## src/rtl/array_mult_pipe.sv

```systemverilog
// Pipelined signed/unsigned array multiplier with a valid/ready stream on both sides.
// An input register stage is followed by WIDTH/ROWS_PER_STAGE accumulate stages.
module array_mult_pipe #(
  parameter int WIDTH          = 4,
  parameter int ROWS_PER_STAGE = 1
) (
  input  logic                 clk,
  input  logic                 rst_n,
  input  logic                 in_valid,
  output logic                 in_ready,
  input  logic [WIDTH-1:0]     m,
  input  logic [WIDTH-1:0]     q,
  input  logic                 sgn,
  output logic                 out_valid,
  input  logic                 out_ready,
  output logic [2*WIDTH-1:0]   p
);
  localparam int S  = WIDTH / ROWS_PER_STAGE;
  localparam int PW = 2 * WIDTH;

  generate
    if (WIDTH < 2 || WIDTH > 16) begin : g_bad_width
      $error("array_mult_pipe: WIDTH must be in 2..16");
    end
    if (WIDTH % ROWS_PER_STAGE != 0) begin : g_bad_rows
      $error("array_mult_pipe: WIDTH must be divisible by ROWS_PER_STAGE");
    end
  endgenerate

  // Handshake: a beat moves on an edge where valid && ready. The whole pipeline
  // advances together; when the output is held, every stage holds.
  logic              v_r   [0:S];
  logic [PW-1:0]     acc_r [0:S];
  logic              sg_r  [0:S-1];
  logic [WIDTH-1:0]  m_r   [0:S-1];
  logic [WIDTH-1:0]  q_r   [0:S-1];
  logic [PW-1:0]     acc_nxt [1:S];
  logic              advance;

  assign advance   = !v_r[S] || out_ready;
  assign in_ready  = advance;
  assign out_valid = v_r[S];
  assign p         = acc_r[S];

  // Rows are sign-extended multiplicand copies; in signed mode the multiplier's
  // top bit carries weight -2^(WIDTH-1), so that row is subtracted.
  always_comb begin
    logic [PW-1:0]    mext;
    logic [PW-1:0]    sum;
    logic [WIDTH-1:0] qb;
    int               row;
    mext = '0;
    sum  = '0;
    qb   = '0;
    row  = 0;
    for (int k = 1; k <= S; k++) begin
      mext = sg_r[k-1] ? {{WIDTH{m_r[k-1][WIDTH-1]}}, m_r[k-1]}
                       : {{WIDTH{1'b0}}, m_r[k-1]};
      sum  = acc_r[k-1];
      for (int r = 0; r < ROWS_PER_STAGE; r++) begin
        row = (k - 1) * ROWS_PER_STAGE + r;
        qb  = q_r[k-1] >> row;
        if (qb[0]) begin
          if (sg_r[k-1] && row == WIDTH - 1) sum = sum - (mext << row);
          else                               sum = sum + (mext << row);
        end
      end
      acc_nxt[k] = sum;
    end
  end

  always_ff @(posedge clk or negedge rst_n) begin
    if (!rst_n) begin
      for (int k = 0; k <= S; k++) begin
        v_r[k]   <= 1'b0;
        acc_r[k] <= '0;
      end
      for (int k = 0; k < S; k++) begin
        sg_r[k] <= 1'b0;
        m_r[k]  <= '0;
        q_r[k]  <= '0;
      end
    end else if (advance) begin
      v_r[0]   <= in_valid;
      sg_r[0]  <= sgn;
      m_r[0]   <= m;
      q_r[0]   <= q;
      acc_r[0] <= '0;
      for (int k = 1; k <= S; k++) begin
        v_r[k]   <= v_r[k-1];
        acc_r[k] <= acc_nxt[k];
      end
      for (int k = 1; k < S; k++) begin
        sg_r[k] <= sg_r[k-1];
        m_r[k]  <= m_r[k-1];
        q_r[k]  <= q_r[k-1];
      end
    end
  end
endmodule
```

## config.mk

```make
export PLATFORM = asap7
export DESIGN_NAME = array_mult_pipe
export DESIGN_NICKNAME = d
export VERILOG_FILES = /design/src/rtl/array_mult_pipe.sv
export SDC_FILE = /design/constraint.sdc
export NUM_CORES = 1
export LEC_CHECK = 0
export BUFFER_PORTS_ARGS = -buffer_cell BUFx4_ASAP7_75t_R
export CAP_MARGIN = 0
export CORE_MARGIN = 1.5
export CORE_UTILIZATION = 41
export CORNER = WC
export DETAILED_ROUTE_END_ITERATION = 7
export PLACE_DENSITY = 0.58
export RECOVER_POWER = 100
export SLEW_MARGIN = 15
export SYNTH_ARGS = -nofsm -noshare
export SYNTH_HDL_FRONTEND = slang
export SYNTH_SLANG_ARGS = --single-unit
```

## constraint.sdc

```tcl
# times in ps, capacitances in fF
create_clock -name clk -period 535 [get_ports clk]
set_input_delay 107 -clock clk [delete_from_list [all_inputs] [get_ports clk]]
set_output_delay 107 -clock clk [all_outputs]
set_load 5 [all_outputs]
```

======== Word level (Yosys, flattened, before mapping) ========
Cells that the tools add are included.
W data, S select, Z words.
cells by class
  $add $sub $neg .......................... 4
  reduce and logical (&&, ||, !) cells .... 2
  mux-type cells .......................... 9
operators by type and width
  kind                number
  $mux W8             6
  $add A8 B8 Y8       3
  $sub A8 B8 Y8       1
  $mux W7             1
  $mux W6             1
  $mux W5             1
  $logic_not A1 Y1    1
  $logic_or A1 B1 Y1  1
storage, ports and cells
  register bits ........................... 73
  input port bits ......................... 13

======== Depth between registers and ports, before layout ========
  depth in word-level cells ............... 4
  mapped depth ............................ 10

======== Worst setup path after synthesis ========
No wires, ideal clock.
  kind .................................... register to register
  start ................................... register m_r[0] (netlist name)
  end ..................................... register acc_r (netlist bit p[5])
  path buffers ............................ 0
  data arrival time ....................... 490.2 ps
  data required time ...................... 497.8 ps
  cell stages (with the launch flop) ...... 9
  path slack .............................. 7.6 ps
  path through ............................ DFFASRHQNx1 > INVx1 > NAND2x1 > XNOR2x2 > FAx1 > FAx1 > NAND2x1 > OA211x2 > AOI21x1
on the way
  cells in the longest elaborated chain, start to end .. 4
ends and longest elaborated chain
  what                                                   line    text
  from (decl)                                            35      logic [WIDTH-1:0] m_r [0:S-1];
  from (signal, indexed assignment)                      95      m_r[k] <= m_r[k-1];
  $mux W5 *                                              57      mext = sg_r[k-1] ? {{WIDTH{m_r[k-1][WIDTH-1]}}, m_r[k-1]}
  $add A8 B8 Y8 / $sub A8 B8 Y8 (equally long branches)  65, 64
  $mux W8 *                                              64      if (sg_r[k-1] && row == WIDTH - 1) sum = sum - (mext << row);
  $mux W8 *                                              63      if (qb[0]) begin
  to (signal, indexed assignment)                        91      acc_r[k] <= acc_nxt[k];
  to (decl)                                              33      logic [PW-1:0] acc_r [0:S];
Mark *: on every way between the ends. The rest lies on a longest branch, timed or not.
A chain may end at the register's enable or synchronous reset.

======== Final worst setup path ========
  start ................................... register acc_r[25] (netlist name)
  end ..................................... register acc_r[21] (netlist name)
on the way
  cells in the longest elaborated chain, start to end .. 2
ends and longest elaborated chain
  what           line  text
  $add A8 B8 Y8  65    else sum = sum + (mext << row);
  $mux W8        63
No other way between the ends.

==> metrics.md <==
| Metric | Value |
|---|---|
| Maximum VDD drop | 4.864 mV |
| Leakage power | 466.9 nW |
| Avg WL per Cell | 1.592 µm |
| Final net count | 427 |
| Fin area | 56.56 µm² |
| Residual DRC count | 0 |
| Die Wd | 13.88 µm |
| GRT Total Usage | 5.217% |
| Logic gate share of total power | 50.9% |
| Critical Path Source Type | register |
| Skew-Pair Late Insertion Delay | 89 ps |
| Critical Path Fanout Max | 2 |
| Placed inst area | 54.88 µm² |
| M2 Use GR | 11.56% |
| I/O Buffers | 22 |
| Clock-pin slew of the registers on the worst-case setup and hold paths | 32 ps |
| Switching power share of the total | 38.24% |
| CTS Root Cell | BUFx4 |
| Max frequency | 1.953 GHz |
| P_int | 377.4 µW |
| Post-route ant nets | 0 |
| Final Wtd Congestion | 0.5053 |
| Primary FF master, synth | DFFASRHQNx1 |
| CTS tree | done |
| PostCTS Resize Cnt | 0 |
| Clk sink count | 63 |
| GR peak layer | M2 |
| Antenna fix cells | 0 |
| Pwr per Cell Area | 10,820 nW/µm² |
| Largest net degree at the start of global routing | 64 |
| # placed instances | 472 |
| Initial Utilization | 42.45% |
| # setup viols final | 0 |
| Synthesis-to-finish area growth | 16.56% |
| Synth warnings | 1 |
| Vias in the first global route | 2,787 |
| Register area share after synthesis | 49.22% |
| Io pins | 23 |
| Post-Syn Area | 48.52 µm² |
| Final Util | 49.48% |
| Finished Layout Cells | 488 |
| CTS Buf Count | 9 |
| Status | finished, violations left |
| Arrival time at the worst endpoint | 567 ps |
| MaxCap Viol Count | 0 |
| Max Clock Skew | 6.866 ps |
| 1st-pass router iterations | 2 |
| Slew Viols, Final | 64 |
| Final period util | 95.69% |
| First-pass GRT wire length | 1.317 mm |
| CTS Buffer Depth | 2 |
| RSZ-0062 raised after global routing | false |
| Max_slew headroom | -32.88% |
| Avg Cell Area, Syn | 0.1507 µm² |
| Grt M3 use | 10.40% |
| Vias per cell | 5.928 |
| Min Tclk post-route | 512.0 ps |
| Die Area | 192.6 µm² |
| H-tree depth | 3 |
| Setup TNS | 0 ps |
| Hold Slack | 56.35 ps |
| Placeable core region | 114.3 µm² |
| Synthesis-stage register bit count | 63 |
| Slew @ Worst Pin | 425.2 ps |
| Tightest Hold Check Type | input port to register |
| Clock Power Share | 13.4% |
| GR M4 Demand/Resource | 1.707% |
| CTS Hold Bufs | 0 |
| Cell count after synthesis | 322 |
| GRT overflow | 0 |
| Initial drt markers | 69 |
| Core Rows | 39 |
| Async S/R FF share, synth | 100.0% |
| Distinct cells, synth | 31 |
| Critical Path RT | 590 ps |
| Fillers | 606 |
| Failing checks | slew limit |
| Share of layout cells above drive strength 1 | 28.29% |
| Flop pwr share | 35.7% |
| Final Hold Fails | 0 |
| Setup CP Type | register to register |
| Height of the die | 13.88 µm |
| P_sw | 234.0 µW |
| Total number of vias | 2,893 |
| Setup crit end kind | register |
| Post-DP HPWL | 530.4 µm |
| Routed WL | 777 µm |
[synth_stat cells (7+ instances only)]
cell type / n / share of area, %
AND2x2: 18 / 3.2
AO21x1: 26 / 4.7
AOI21x1: 18 / 4.3
BUFx2: 21 / 3.2
DFFASRHQNx1: 63 / 49
FAx1: 8 / 3.4
INVx1: 39 / 3.5
NAND2x1: 32 / 5.8
NOR2x1: 16 / 2.9
OA211x2: 12 / 2.9
OA21x2: 22 / 4.6
OAI21x1: 7 / 1.7
OR3x1: 9 / 1.6
[timing repair]
action	in CTS	in global routing
endpoints found under the hold margin	0	0
setup buffers	0	1
setup endpoints to repair	0	1
[flip-flops by register name, indices dropped and copies added (netlist names)]
name and flops:
out_valid 1, q_r 10, m_r 16, v_r 4, sg_r 4, p 8
acc_r 20
[worst paths after layout]
| path | start | end | slack (ps) | cells after the start |
|---|---|---|---|---|
| min in group asynchronous | rst_n | p[1] | 116 | 1 |
| max | acc_r[25] | acc_r[21] | 23 | 10 |
| min reg2reg | v_r[1] | out_valid | 72 | 1 |
| max in group asynchronous | rst_n | m_r[4] | 340 | 1 |
| min | m[2] | m_r[14] | 56 | 2 |
| max reg2reg | acc_r[25] | acc_r[21] | 23 | 10 |
[stage by stage]
| step | worst slack [ps] | power [mW] |
|---|---|---|
| after floorplan | 7.582 | 0.4999 |
| after global placement | 25.82 | 0.5308 |
| after detailed placement | 15.31 | 0.5345 |
| after CTS | 12.17 | 0.6152 |
| after global routing | 1.297 | 0.6390 |
| final | 23.03 | 0.6119 |
[worst max-delay path, cell delays in order (launching register included)]
cell         delay (ps)
DFFASRHQNx1          94
NOR2x1               31
FAx1                 35
INVx1                28
FAx1                 34
INVx1                29
FAx1                 48
FAx1                 80
NAND2x1              20
OA211x2              60
AOI21x1              19
[final cells by class]
cell class	count	area (µm²)	share of cell area (%)
flip-flops and latches	63	23.88	42.23
multi-input cells	195	21.01	37.15
repair buffers	34	3.106	5.491
tie cells	63	2.756	4.872
well taps	78	2.274	4.022
inverters	40	1.808	3.197
clock buffers	13	1.575	2.784
clock inverters	2	0.1458	0.2578
[layer usage]
layer,vias up,routed length (µm)
M1,1131,-
M4,21,40
M6,0,0
M5,0,19
M7,-,0
M2,1667,328
M3,74,389
[placed cells by master (no fill, tap or decap), drive strengths merged]
master,n
OR3,9
AO211,2
TIEHI,63
NAND3,2
OA33,1
AND3,6
AO21,26
BUF,47
MAJ,2
OA31,1
AOI21,18
NOR2,16
DFFASRHQN,63
FA,8
NAND2,32
AND2,19
NOR3,1
OR4,2
OAI22,1
XNOR2,4
AO31,2
AO221,1
OAI21,7
INV,42
OR2,1
OA21,22
OA211,12
[cells by family (layout without fill, tap and decap cells)]
group,Yosys count,count (layout),share of synthesized area (%)
other,1,63,0.09014
AOI/OAI and AO/OA,93,93,21.48
adders and majority gates,10,10,3.906
and+or+nand+nor,88,88,16.56
xor gates and xnor gates,4,4,1.352
DFF,63,63,49.22
buffers and inverters,63,89,7.392
[power by group through the flow]
stage / clock (mW) / combinational (mW) / sequential [mW]
after detailed placement: 0 / 0.313 / 0.222
after global placement: 0 / 0.309 / 0.221
after CTS: 0.0826 / 0.314 / 0.219
final: 0.0817 / 0.312 / 0.218
after global routing: 0.0863 / 0.330 / 0.222
after floorplan: 0 / 0.280 / 0.220
(Power assumes the default switching activity.)
